File: src/rtl/amstrad_memarb_pkg.sv
// Shared definitions for the Amstrad memory arbiter.
// Holds the arbiter FSM state enum, the SDRAM byte-enable constants and the
// address widths used by the motherboard and SDRAM sides.
// Build option AMSTRAD_MEMARB_VID_PREFETCH_EN adds the PREF state used by the
// video prefetch buffer.
package amstrad_memarb_pkg;

    localparam int CPU_AW = 23;   // CPU byte address width
    localparam int SD_AW  = 22;   // SDRAM word address width
    localparam int VID_AW = 15;   // video word address width

    localparam logic [1:0] BE_LO = 2'b01;
    localparam logic [1:0] BE_HI = 2'b10;
    localparam logic [1:0] BE_W  = 2'b11;

`ifdef AMSTRAD_MEMARB_VID_PREFETCH_EN
    typedef enum logic [1:0] {IDLE, VID, CPU, PREF} arb_state_t;
`else
    typedef enum logic [1:0] {IDLE, VID, CPU} arb_state_t;
`endif

    // Byte lane selected by a CPU byte address: odd bytes live in the high half.
    function automatic logic [1:0] cpu_be(input logic addr_lsb);
        return addr_lsb ? BE_HI : BE_LO;
    endfunction

endpackage

File: src/rtl/amstrad_vid_prefetch.sv
// One-entry video prefetch buffer (only built with AMSTRAD_MEMARB_VID_PREFETCH_EN).
// Ports:
//   clk, reset        clock, synchronous active-high reset
//   fill              load fill_addr/fill_data into the buffer
//   fill_addr/data    video word address and data of a completed prefetch
//   inval             a CPU write is being issued to SDRAM word inval_word
//   inval_word        SDRAM word address of that write
//   lookup_addr       video word address to compare against the buffer
//   hit, hit_data     buffer holds lookup_addr; its data
module amstrad_vid_prefetch
    import amstrad_memarb_pkg::*;
#(
    parameter logic [SD_AW-1:0] VID_BASE = 22'h000000
) (
    input  logic              clk,
    input  logic              reset,
    input  logic              fill,
    input  logic [VID_AW-1:0] fill_addr,
    input  logic [15:0]       fill_data,
    input  logic              inval,
    input  logic [SD_AW-1:0]  inval_word,
    input  logic [VID_AW-1:0] lookup_addr,
    output logic              hit,
    output logic [15:0]       hit_data
);

    logic              buf_valid_reg;
    logic [VID_AW-1:0] buf_addr_reg;
    logic [15:0]       buf_data_reg;
    logic              fill_clobbered;
    logic              buf_clobbered;

    always_comb begin
        // A write issued in the same cycle as the fill lands after the
        // prefetch read, so the filled word is already stale.
        fill_clobbered = inval && (inval_word == VID_BASE + {{(SD_AW-VID_AW){1'b0}}, fill_addr});
        buf_clobbered  = inval && (inval_word == VID_BASE + {{(SD_AW-VID_AW){1'b0}}, buf_addr_reg});
    end

    always_ff @(posedge clk) begin
        if (reset) begin
            buf_valid_reg <= 1'b0;
            buf_addr_reg  <= '0;
            buf_data_reg  <= '0;
        end else if (fill) begin
            buf_valid_reg <= !fill_clobbered;
            buf_addr_reg  <= fill_addr;
            buf_data_reg  <= fill_data;
        end else if (buf_clobbered) begin
            buf_valid_reg <= 1'b0;
        end
    end

    assign hit      = buf_valid_reg && (lookup_addr == buf_addr_reg);
    assign hit_data = buf_data_reg;

endmodule

File: src/rtl/amstrad_mem_arbiter.sv
// Two-client arbiter: gate-array video word fetches and CPU byte accesses
// share one SDRAM request/acknowledge port. Video has fixed priority.
// Ports:
//   clk, reset               clock, synchronous active-high reset
//   vram_req/vram_addr       video fetch strobe and word address
//   vram_din/vram_valid      fetched word, one-cycle update pulse
//   mem_addr/mem_dout        CPU byte address and write data
//   mem_rd/mem_wr            CPU access levels (rising edge starts an access)
//   mem_din/cpu_done         CPU read byte (held), completion pulse
//   sd_req/sd_we/sd_addr/sd_be/sd_dout/sd_din/sd_ack   SDRAM port
//   vid_overrun              sticky: a video request overwrote a pending one
// Build option AMSTRAD_MEMARB_VID_PREFETCH_EN enables the next-word video
// prefetch buffer (amstrad_vid_prefetch).
module amstrad_mem_arbiter
    import amstrad_memarb_pkg::*;
#(
    parameter logic [SD_AW-1:0] VID_BASE = 22'h000000
) (
    input  logic              clk,
    input  logic              reset,
    input  logic              vram_req,
    input  logic [VID_AW-1:0] vram_addr,
    output logic [15:0]       vram_din,
    output logic              vram_valid,
    input  logic [CPU_AW-1:0] mem_addr,
    input  logic [7:0]        mem_dout,
    input  logic              mem_rd,
    input  logic              mem_wr,
    output logic [7:0]        mem_din,
    output logic              cpu_done,
    output logic              sd_req,
    output logic              sd_we,
    output logic [SD_AW-1:0]  sd_addr,
    output logic [1:0]        sd_be,
    output logic [15:0]       sd_dout,
    input  logic [15:0]       sd_din,
    input  logic              sd_ack,
    output logic              vid_overrun
);

    arb_state_t state_reg, state_next;

    logic              vid_pend_reg;
    logic [VID_AW-1:0] vid_addr_reg;
    logic              vid_overrun_reg;
    logic              cpu_pend_reg;
    logic [CPU_AW-1:0] cpu_addr_reg;
    logic [7:0]        cpu_data_reg;
    logic              cpu_we_reg;
    logic              rw_prev_reg;

    logic              sd_req_reg;
    logic              sd_we_reg;
    logic [SD_AW-1:0]  sd_addr_reg;
    logic [1:0]        sd_be_reg;
    logic [15:0]       sd_dout_reg;
    logic [15:0]       vram_din_reg;
    logic              vram_valid_reg;
    logic [7:0]        mem_din_reg;
    logic              cpu_done_reg;

    logic rw_level, cpu_edge;
    logic vid_done, cpu_xfer_done, slot_free;
    logic issue_vid, issue_cpu, issue_pref;
    logic vid_hit, vid_capture, overrun_set;

`ifdef AMSTRAD_MEMARB_VID_PREFETCH_EN
    logic              pref_pend_reg;
    logic [VID_AW-1:0] pref_addr_reg;
    logic [VID_AW-1:0] cur_vid_addr_reg;
    logic              pref_done;
    logic              buf_hit;
    logic [15:0]       buf_data;

    amstrad_vid_prefetch #(
        .VID_BASE(VID_BASE)
    ) u_prefetch (
        .clk        (clk),
        .reset      (reset),
        .fill       (pref_done),
        .fill_addr  (pref_addr_reg),
        .fill_data  (sd_din),
        .inval      (issue_cpu && cpu_we_reg),
        .inval_word (cpu_addr_reg[CPU_AW-1:1]),
        .lookup_addr(vram_addr),
        .hit        (buf_hit),
        .hit_data   (buf_data)
    );
`endif

    always_comb begin
        state_next    = state_reg;
        rw_level      = mem_rd | mem_wr;
        cpu_edge      = rw_level && !rw_prev_reg;
        vid_done      = (state_reg == VID) && sd_ack;
        cpu_xfer_done = (state_reg == CPU) && sd_ack;
        // The port is free in IDLE, or in the ack cycle of any access, so the
        // next request goes out the cycle after an ack (ack in IDLE is a no-op).
        slot_free     = (state_reg == IDLE) || sd_ack;
        issue_vid     = slot_free && vid_pend_reg;
        issue_cpu     = slot_free && !vid_pend_reg && cpu_pend_reg;
        issue_pref    = 1'b0;
        vid_hit       = 1'b0;
`ifdef AMSTRAD_MEMARB_VID_PREFETCH_EN
        pref_done     = (state_reg == PREF) && sd_ack;
        issue_pref    = slot_free && !vid_pend_reg && !cpu_pend_reg && pref_pend_reg;
        // A hit colliding with a VID completion would fight over vram_din;
        // let it take the normal SDRAM path instead.
        vid_hit       = vram_req && buf_hit && !vid_done;
`endif
        vid_capture   = vram_req && !vid_hit;
        // A request landing on the ack of the current fetch is a fresh one.
        overrun_set   = vid_capture && (vid_pend_reg || ((state_reg == VID) && !sd_ack));

        if (issue_vid) begin
            state_next = VID;
        end else if (issue_cpu) begin
            state_next = CPU;
`ifdef AMSTRAD_MEMARB_VID_PREFETCH_EN
        end else if (issue_pref) begin
            state_next = PREF;
`endif
        end else if (sd_ack) begin
            state_next = IDLE;
        end
    end

    always_ff @(posedge clk) begin
        if (reset) begin
            state_reg <= IDLE;
        end else begin
            state_reg <= state_next;
        end
    end

    always_ff @(posedge clk) begin
        if (reset) begin
            vid_pend_reg    <= 1'b0;
            vid_addr_reg    <= '0;
            vid_overrun_reg <= 1'b0;
            cpu_pend_reg    <= 1'b0;
            cpu_addr_reg    <= '0;
            cpu_data_reg    <= '0;
            cpu_we_reg      <= 1'b0;
            rw_prev_reg     <= 1'b0;
            sd_req_reg      <= 1'b0;
            sd_we_reg       <= 1'b0;
            sd_addr_reg     <= '0;
            sd_be_reg       <= '0;
            sd_dout_reg     <= '0;
            vram_din_reg    <= 16'hFFFF;
            vram_valid_reg  <= 1'b0;
            mem_din_reg     <= 8'hFF;
            cpu_done_reg    <= 1'b0;
`ifdef AMSTRAD_MEMARB_VID_PREFETCH_EN
            pref_pend_reg    <= 1'b0;
            pref_addr_reg    <= '0;
            cur_vid_addr_reg <= '0;
`endif
        end else begin
            rw_prev_reg <= rw_level;

            // A capture in the issue cycle re-arms the flag with the new address.
            if (vid_capture) begin
                vid_pend_reg <= 1'b1;
                vid_addr_reg <= vram_addr;
            end else if (issue_vid) begin
                vid_pend_reg <= 1'b0;
            end
            if (overrun_set) begin
                vid_overrun_reg <= 1'b1;
            end

            if (cpu_edge) begin
                cpu_pend_reg <= 1'b1;
                cpu_addr_reg <= mem_addr;
                cpu_data_reg <= mem_dout;
                cpu_we_reg   <= mem_wr;
            end else if (issue_cpu) begin
                cpu_pend_reg <= 1'b0;
            end

            // Command fields only change on issue, so they hold until the ack.
            sd_req_reg <= issue_vid || issue_cpu || issue_pref;
            if (issue_vid) begin
                sd_we_reg   <= 1'b0;
                sd_be_reg   <= BE_W;
                sd_addr_reg <= VID_BASE + {{(SD_AW-VID_AW){1'b0}}, vid_addr_reg};
            end else if (issue_cpu) begin
                sd_we_reg   <= cpu_we_reg;
                sd_be_reg   <= cpu_be(cpu_addr_reg[0]);
                sd_addr_reg <= cpu_addr_reg[CPU_AW-1:1];
                sd_dout_reg <= {cpu_data_reg, cpu_data_reg};
`ifdef AMSTRAD_MEMARB_VID_PREFETCH_EN
            end else if (issue_pref) begin
                sd_we_reg   <= 1'b0;
                sd_be_reg   <= BE_W;
                sd_addr_reg <= VID_BASE + {{(SD_AW-VID_AW){1'b0}}, pref_addr_reg};
`endif
            end

            vram_valid_reg <= vid_done || vid_hit;
            if (vid_done) begin
                vram_din_reg <= sd_din;
`ifdef AMSTRAD_MEMARB_VID_PREFETCH_EN
            end else if (vid_hit) begin
                vram_din_reg <= buf_data;
`endif
            end

            // sd_be_reg still names the byte lane of the access being acked.
            cpu_done_reg <= cpu_xfer_done;
            if (cpu_xfer_done && !sd_we_reg) begin
                mem_din_reg <= sd_be_reg[1] ? sd_din[15:8] : sd_din[7:0];
            end

`ifdef AMSTRAD_MEMARB_VID_PREFETCH_EN
            if (issue_vid) begin
                cur_vid_addr_reg <= vid_addr_reg;
            end
            if (vid_done) begin
                pref_pend_reg <= 1'b1;
                pref_addr_reg <= cur_vid_addr_reg + 1'b1;
            end else if (issue_pref) begin
                pref_pend_reg <= 1'b0;
            end
`endif
        end
    end

    assign sd_req      = sd_req_reg;
    assign sd_we       = sd_we_reg;
    assign sd_addr     = sd_addr_reg;
    assign sd_be       = sd_be_reg;
    assign sd_dout     = sd_dout_reg;
    assign vram_din    = vram_din_reg;
    assign vram_valid  = vram_valid_reg;
    assign mem_din     = mem_din_reg;
    assign cpu_done    = cpu_done_reg;
    assign vid_overrun = vid_overrun_reg;

endmodule

File: config.mk
export PLATFORM = ihp-sg13g2
export DESIGN_NAME = amstrad_mem_arbiter
export DESIGN_NICKNAME = d
export VERILOG_FILES = /design/src/rtl/amstrad_memarb_pkg.sv /design/src/rtl/amstrad_vid_prefetch.sv /design/src/rtl/amstrad_mem_arbiter.sv
export SDC_FILE = /design/constraint.sdc
export NUM_CORES = 1
export LEC_CHECK = 0
export BUFFER_PORTS_ARGS = -buffer_cell sg13g2_buf_4
export CAP_MARGIN = 20
export CORE_MARGIN = 24
export CORE_UTILIZATION = 54
export CTS_CLUSTER_DIAMETER = 150
export DETAILED_ROUTE_END_ITERATION = 7
export PLACE_DENSITY = 0.82
export SYNTH_ARGS = -nofsm -noshare
export SYNTH_HDL_FRONTEND = slang
export SYNTH_SLANG_ARGS = --single-unit
File: constraint.sdc
create_clock -name clk -period 1.34 [get_ports clk]
set_input_delay 0.268 -clock clk [delete_from_list [all_inputs] [get_ports clk]]
set_output_delay 0.268 -clock clk [all_outputs]
set_load 0.005 [all_outputs]
==> metrics, run 1 <==
hpwl dp=16500 µm; share of cells above drive strength 1=26.9%; sequential area share after synthesis=57.0%; FF/Latch Area=5540 µm²; Sequential Power Share=56.5%; Layout fillers=665; largest net degree at the start of global routing=17; Post-CTS Resized=0; min Tclk post-route=1220 ps; Hold Path End=vid_addr_reg[4]; GR Util All Layers=8.82%; Clock Skew=12.1 ps; period utilization=91.0%; Gate power share=9.1%; max-fanout violation count=1; # rows=34; setup_tns=0 ps; CP Class=reg -> out; failing checks=fanout limit; via count=4403; Worst-path clk slew=40 ps; CP Max Fanout=7; sw frac=18.2%; hold_buf cts=2; pwr/cell area=619 nW/µm²; nets=909; CTS Buf Count=49; Die Span Y=182 µm; Syn Std Cell Area=9710 µm²; Area Growth Syn to Fin=40.2%; CTS tree=done; Max Freq=820 MHz; max FFs per register=23; global route total overflow=0; die area=33200 µm²; Syn Area/Cell=18.8 µm²; Multi-input gate area=3530 µm²; hold path depth=3; Synth Register Bits=113; CP Data Required Time=1070 ps; die width=182 µm; slew margin rel.=89.3%; Worst EP arrival=950 ps; Power Internal=6.90 mW; leak pwr=340 nW; start point of the worst hold path=vram_addr[4]; worst hold-check path type=in -> reg; Core ar.=17200 µm²; RD Place Congestion=0.565; Max VDD drop=12.9 mV; clk buf depth=3; Switching Power=1.54 mW; DP Worst Slack=72.1 ps; DR iter-0 viols=249; Starting Density=56.4%; H-tree depth=5; Critical Path Sink Type=output port; final hold violation count=0; clock latency on the worst-skew pair=420 ps; clk root buf=buf_4; setup ws final=120 ps; Remaining DRCs=0; vias in the first global route=4655; CP startpoint kind=flop; clock network fraction of design power=34.4%; drt via density=5.16; Synth Instances=517; status=finished, violations left; Routed Antenna Nets=0; worst r2r path cells=5; clk sinks=113; n_diodes=0; max_cap viols=0; Well Taps=0; initial antenna violation count=0; Synth cell types=27; Warnings, synthesis=1; num ports=137; worst-margin pin slew=269 ps; I/O Buffers=136; Reg-to-Reg End=sd_addr[11]; reg-to-reg slack, setup=120 ps; RSZ-0062 raised after global routing=no; WL per Instance=25.3 µm; DRT Pass-1 Iters=4; first-pass GRT wire length=32900 µm; worst r2r src=state_reg[0]; Setup Viol. Count Final=0; Final Max Tran Viols=0; total wire length=21600 µm; total setup buffers inserted after CTS=0
==> routing by layer <==
metal	routed length [µm]	global-route usage, %	vias to the layer above	share of wire, %
Metal1	-	-	2362	-
Metal2	12600	23.9	1962	58
Metal3	8500	12.4	77	39
Metal4	532	0.241	2	2.5
Metal5	3	0	-	0.014
==> synth_stat cells <==
library cell  instances  area, µm²
dfrbpq_1            113       5540
nand2_1              97        704
a21oi_1              58        526
mux2_1               38        689
buf_1                29        210
or2_1                27        245
nor2_1               26        189
nand2b_1             23        209
nor2_2               22        240
nor3_1               16        145
nor4_2               10        218
o21ai_1              10       90.7
buf_8                 8        189
nand3b_1              7       88.9
a22oi_1               6       65.1
buf_2                 6       54.4
buf_4                 5       72.6
nor4_1                5       54.4
buf_16                2       90.7
inv_1                 2       10.9
a21oi_2               1       14.5
and4_1                1       14.5
inv_2                 1       7.26
nor2b_1               1       9.07
nor2b_2               1       12.7
nor3_2                1       16.3
tiehi                 1       7.26
==> final cells by class <==
type | instances | area share (%)
inverter | 3 | 0.133
clock inverter | 15 | 0.600
tie | 113 | 6.02
timing repair buffer | 211 | 20.4
sequential | 113 | 40.7
clock buffer | 49 | 6.29
multi-input combinational | 350 | 25.9
==> critical path, cell delays in order (launching register included) <==
cell and delay, ps:
dfrbpq_1 240, buf_2 180, buf_4 120
==> worst max-delay path by stage <==
| stage | start | to | slack (ps) | cells past startpoint |
|---|---|---|---|---|
| 2_1_floorplan | sd_ack | mem_din[7] | 340 | 6 |
| 3_3_place_gp | sd_ack | sd_addr[8] | 150 | 6 |
| 3_5_place_dp | sd_ack | sd_addr[11] | 70 | 6 |
| 4_1_cts | sd_be[1] | sd_be[1] | 100 | 2 |
| 5_1_grt | state_reg[0] | sd_addr[11] | 30 | 5 |
| 6_report | sd_be[1] | sd_be[1] | 120 | 2 |
==> stage by stage <==
stage          utilization (%)  cell area [µm²]  power [mW]  instances  hold slack [ps]
3_5_place_dp              71.9            12400        5.53        772              282
3_3_place_gp              71.9            12400        5.51        772              277
5_1_grt                   79.1            13600        8.75        854            -1.47
6_report                  79.1            13600        8.43        854             19.3
4_1_cts                   77.6            13400        8.42        838            0.721
2_1_floorplan                -            10500        5.22        629              269
==> logic make-up (layout without fill, tap and decap cells) <==
logic type	Yosys count	after routing	share of synthesized area [%]
AOI/OAI and AO/OA	75	75	7.17
other	1	113	0.0748
and+or+nand+nor	237	237	22.1
muxes	38	38	7.10
buffers and inverters	53	278	6.54
DFF	113	113	57.0
==> power by group through the flow <==
| stage | Sequential, mW | Combinational, mW | Clock [mW] |
|---|---|---|---|
| finish | 4.77 | 0.766 | 2.90 |
| global route | 4.78 | 0.842 | 3.13 |
| global placement | 4.80 | 0.701 | 0 |
| CTS | 4.77 | 0.731 | 2.92 |
| floorplan | 4.78 | 0.446 | 0 |
| detailed placement | 4.81 | 0.720 | 0 |
==> placed cells by master, fill, tap and decap left out, types with 7 or more instances in the layout <==
cell / count
inv_1: 17
nand2_1: 97
nand3b_1: 7
nor3_1: 16
a21oi_1: 58
dfrbpq_1: 113
nor4_2: 10
tiehi: 113
dlygate4sd3_1: 18
buf_1: 48
o21ai_1: 10
nand2b_1: 23
buf_8: 21
buf_4: 169
nor2_1: 26
or2_1: 27
nor2_2: 22
mux2_1: 38
Note: power is estimated with default switching activity, not from simulation.
==> run 2: changes to the inputs <==
==> constraint.sdc (replaced) <==
create_clock -name clk -period 1.3 [get_ports clk]
set_input_delay 0.26 -clock clk [delete_from_list [all_inputs] [get_ports clk]]
set_output_delay 0.26 -clock clk [all_outputs]
set_load 0.005 [all_outputs]
==> run 2 against run 1 <==
  * The flow still finishes with violations (fanout limit)
  * Setup slack got worse by 27 ps
  * Flip-flop and latch count did not move
  * Critical path depth rose by 5
  * Power rose by 2.9%
  * Critical path type is now reg -> reg
==> metrics, run 2 (synthesis gave the netlist of run 1 again) <==
CP Max Fanout=8; largest net degree at the start of global routing=17; cell family contributing the most delay on the critical path=buffers and inverters; Gate power share=9.3%; setup_tns=0 ps; Area Growth Syn to Fin=40.9%; die width=182 µm; hpwl dp=16900 µm; max_cap viols=0; CP Data Required Time=1580 ps; Switching Power=1.56 mW; RD Place Congestion=0.564; total setup buffers inserted after CTS=0; Sequential Power Share=56.6%; H-tree depth=5; Starting Density=56.4%; Power Internal=7.12 mW; setup ws final=93.7 ps; WL per Instance=25.7 µm; Core ar.=17200 µm²; Final Max Tran Viols=0; most frequent cells in the layout=buf_4 (171), dfrbpq_1 (113), tiehi (113), nand2_1 (97), a21oi_1 (58); Slowest Stage Delay on Critical Path=200 ps; commonest non-fill, non-tap cell in the layout=buf_4; CP Cell Sequence=buf_1 -> or2_1 -> a22oi_1 -> buf_8 -> buf_2 -> nor2_2 -> nor4_2; initial antenna violation count=0; period utilization=92.8%; global route total overflow=0; I/O Buffers=136; RSZ-0062 raised after global routing=no; clk root buf=buf_4; clk sinks=113; dpl cell area=12300 µm²; Critical-path top delay cell=dfrbpq_1; via count=4493; DP Worst Slack=86.4 ps; GR Util All Layers=8.92%; failing checks=fanout limit; clock network fraction of design power=34.1%; clk buf depth=3; leak pwr=334 nW; worst-margin pin slew=335 ps; n_diodes=0; CTS tree=done; CP Class=reg -> reg; clock latency on the worst-skew pair=420 ps; CP startpoint kind=flop; Die Span Y=182 µm; share of cells above drive strength 1=27.4%; Worst-path clk slew=40 ps; slew margin rel.=86.6%; num ports=137; Setup Viol. Count Final=0; total wire length=22000 µm; # rows=34; DR iter-0 viols=265; max-fanout violation count=1; die area=33200 µm²; Max VDD drop=16.6 mV; drt via density=5.24; reg-to-reg slack, setup=90 ps; worst hold-check path type=in -> reg; vias in the first global route=4711; Clock Skew=8.74 ps; CTS Buf Count=49; Max Freq=829 MHz; fin area=13700 µm²; min Tclk post-route=1210 ps; max FFs per register=23; Well Taps=0; pwr/cell area=634 nW/µm²; CP bufs+invs=3; DRT Pass-1 Iters=5; Routed Antenna Nets=0; nets=912; Worst EP arrival=1480 ps; Remaining DRCs=0; status=finished, violations left; final worst hold slack=16.1 ps; Critical Path Sink Type=flop; first-pass GRT wire length=33500 µm; sw frac=18.0%; final hold violation count=0
==> run 2: worst reg2reg max path, stage delays in order, from the launching register on <==
cell and delay [ps]:
dfrbpq_1 200, buf_1 110, or2_1 160, a22oi_1 120, buf_8 120, buf_2 160
nor2_2 70, nor4_2 130
==> run 2: worst paths after layout <==
kind                                   endpoint  cells after the start          from
worst min register to register      vid_overrun                      2   vid_overrun
worst max register to register      sd_addr[11]                      7  state_reg[0]
worst max-delay path                sd_addr[11]                      7  state_reg[0]
worst min-delay path            vid_addr_reg[5]                      3  vram_addr[5]
==> run 2: power groups by stage <==
stage	sequential (mW)	combinational [mW]	clock, mW
finish	4.91	0.806	2.96
global route	4.93	0.883	3.19
CTS	4.92	0.765	2.97
detailed placement	4.96	0.744	0
global placement	4.95	0.722	0
floorplan	4.93	0.460	0
==> run 2: what timing repair did <==
action | in CTS | in global routing
hold endpoints to repair | 8 | 16
hold buffers | 8 | 16
gates resized for setup | 0 | 1
setup endpoints to repair | 0 | 1
==> run 2: final cells by class <==
type	instances	area [µm²]
clock buffers	49	856
flip-flops and latches	113	5540
repair buffers	214	2840
multi-input cells	350	3530
tie cells	113	820
clock inverters	15	81.6
fillers	681	3530
inverters	3	18.1
==> run 2: per-layer routing <==
layer | GRT usage [%] | vias up | wire [µm]
Metal5 | 0 | - | 0
Metal4 | 0.281 | 0 | 781
Metal3 | 12.5 | 110 | 8560
Metal2 | 24.2 | 2017 | 12700
Metal1 | - | 2366 | -
==> run 2: metrics by stage <==
step                power (mW)  util [%]  std cells
floorplan                 5.38         -        629
global placement          5.67      71.7        769
detailed placement        5.70      71.7        769
CTS                       8.65      77.9        841
global route              9.00      79.5        857
finish                    8.68      79.5        857
==> run 3: changes to the inputs <==
--- a/config.mk
+++ b/config.mk
@@ -11,7 +11,7 @@
 export CORE_UTILIZATION = 54
 export CTS_CLUSTER_DIAMETER = 150
 export DETAILED_ROUTE_END_ITERATION = 7
-export PLACE_DENSITY = 0.82
+export PLACE_DENSITY = 0.84
 export SYNTH_ARGS = -nofsm -noshare
 export SYNTH_HDL_FRONTEND = slang
 export SYNTH_SLANG_ARGS = --single-unit
==> run 3 against run 2 <==
  * The run still ends with fanout limit unresolved
  * Core utilization is 0.095 points lower
  * Sequential power hardly changed
  * Die area did not move
  * Flip-flop and latch count is the same
  * First-iteration DRC count decreased by 28%
  * Wire length is 0.57% higher
  * Combinational power is 1% lower
  * Cell area is 0.12% lower
  * Power rose by 0.25%
==> metrics, run 3 (synthesis gave the netlist of run 1 again) <==
DRT Pass-1 Iters=4; vias in the first global route=4768; num ports=137; cell family contributing the most delay on the critical path=buffers and inverters; Reg-to-Reg End=sd_dout[11]; n_diodes=0; start point of the worst hold path=mem_dout[2]; pwr/cell area=636 nW/µm²; min Tclk post-route=1230 ps; CTS Buf Count=49; worst r2r path cells=6; Routed Antenna Nets=0; CP Cell Sequence=buf_2 -> buf_4; CTS tree=done; drt via density=5.28; GR Util All Layers=9.06%; Die Span Y=182 µm; max-fanout violation count=1; # rows=34; RSZ-0062 raised after global routing=no; slew margin rel.=90.0%; global route total overflow=0; status=finished, violations left; failing checks=fanout limit; worst hold-check path type=in -> reg; Power Internal=7.11 mW; hold path depth=3; initial antenna violation count=0; Core ar.=17200 µm²; non-filler cells in the finished layout=857; max_cap viols=0; setup_tns=0 ps; Slowest Stage Delay on Critical Path=220 ps; dpl cell area=12300 µm²; CP Data Required Time=1040 ps; reg-to-reg slack, setup=140 ps; Hold Path End=cpu_data_reg[2]; clk sinks=113; max FFs per register=23; Starting Density=56.4%; Final Max Tran Viols=0; nets=912; Worst-path clk slew=40 ps; Switching Power=1.59 mW; CP Max Fanout=8; Max VDD drop=5.37 mV; worst-margin pin slew=250 ps; Setup Viol. Count Final=0; via count=4521; Well Taps=0; Remaining DRCs=0; CP bufs+invs=2; die width=182 µm; hpwl dp=16800 µm; Critical Path Sink Type=output port; worst r2r src=state_reg[0]; I/O Buffers=136; Max Freq=811 MHz; period utilization=94.9%; Sequential Power Share=56.5%; RD Place Congestion=0.559; DR iter-0 viols=191; H-tree depth=5; share of cells above drive strength 1=27.1%; clock latency on the worst-skew pair=420 ps; Gate power share=9.2%; leak pwr=335 nW; WL per Instance=25.9 µm; clk root buf=buf_4; Clock Skew=9.21 ps; clk buf depth=3; clock network fraction of design power=34.3%; final hold violation count=0; fin area=13700 µm²; CP startpoint kind=flop; Critical-path top delay cell=dfrbpq_1; most frequent cells in the layout=buf_4 (169), dfrbpq_1 (113), tiehi (113), nand2_1 (97), a21oi_1 (58); Layout fillers=664; DP Cell Count=769; commonest non-fill, non-tap cell in the layout=buf_4; CP Class=reg -> out; first-pass GRT wire length=34200 µm; total wire length=22200 µm; largest net degree at the start of global routing=17; Worst EP arrival=970 ps; Area Growth Syn to Fin=40.7%; sw frac=18.2%; die area=33200 µm²
-- run 3: area by class of cell --
type / count / area [µm²] / share of cell area [%]
inverters: 3 / 18.1 / 0.133
repair buffers: 214 / 2820 / 20.6
tie cells: 113 / 820 / 6.00
clock buffers: 49 / 856 / 6.27
flip-flops and latches: 113 / 5540 / 40.5
clock inverters: 15 / 81.6 / 0.598
multi-input cells: 350 / 3530 / 25.8
-- run 3: through the flow --
stage	total power, mW	worst slack (ps)	hold slack [ps]	util [%]
2_1_floorplan	5.38	312	269	-
3_3_place_gp	5.67	176	284	71.7
3_5_place_dp	5.70	119	286	71.7
4_1_cts	8.67	51.9	0.129	77.6
5_1_grt	9.02	6.13	0.996	79.4
6_report	8.70	66.4	20.2	79.4
-- run 3: power groups by stage --
stage          clock network [mW]  registers (mW)  logic (mW)
2_1_floorplan                   0            4.93       0.460
3_3_place_gp                    0            4.95       0.716
3_5_place_dp                    0            4.96       0.738
4_1_cts                      3.00            4.91       0.755
5_1_grt                      3.22            4.92       0.878
6_report                     2.99            4.91       0.797
-- run 3: how the worst max path moves through the flow --
stage / start / endpoint / cells past startpoint / slack [ps]
final: sd_be[1] / sd_be[1] / 2 / 70
after global routing: sd_be[1] / sd_be[1] / 2 / 6
after CTS: sd_be[1] / sd_be[1] / 2 / 50
after detailed placement: sd_ack / sd_addr[2] / 6 / 120
after global placement: sd_ack / sd_addr[7] / 6 / 180
after floorplan: sd_ack / mem_din[7] / 6 / 310
-- run 3: timing repair --
action                                 in CTS  in global routing
hold buffers                                5                 19
setup buffers                               0                  0
endpoints found under the hold margin       5                 19
gates resized for setup                     0                  0
-- run 3: routing by layer --
| layer | GRT usage (%) | part of all wire (%) | routed length (µm) | vias up |
|---|---|---|---|---|
| Metal1 | - | - | - | 2358 |
| Metal2 | 24.9 | 58 | 12800 | 2052 |
| Metal3 | 12.7 | 39 | 8650 | 111 |
| Metal4 | 0.0938 | 3.1 | 694 | 0 |
| Metal5 | 0 | 0 | 0 | - |
-- run 3: worst reg2reg max path: stages (launching register included) --
cell	delay, ps
dfrbpq_1	260
nor2_2	90
o21ai_1	170
buf_8	130
buf_1	170
nand2_1	100
a21oi_1	100
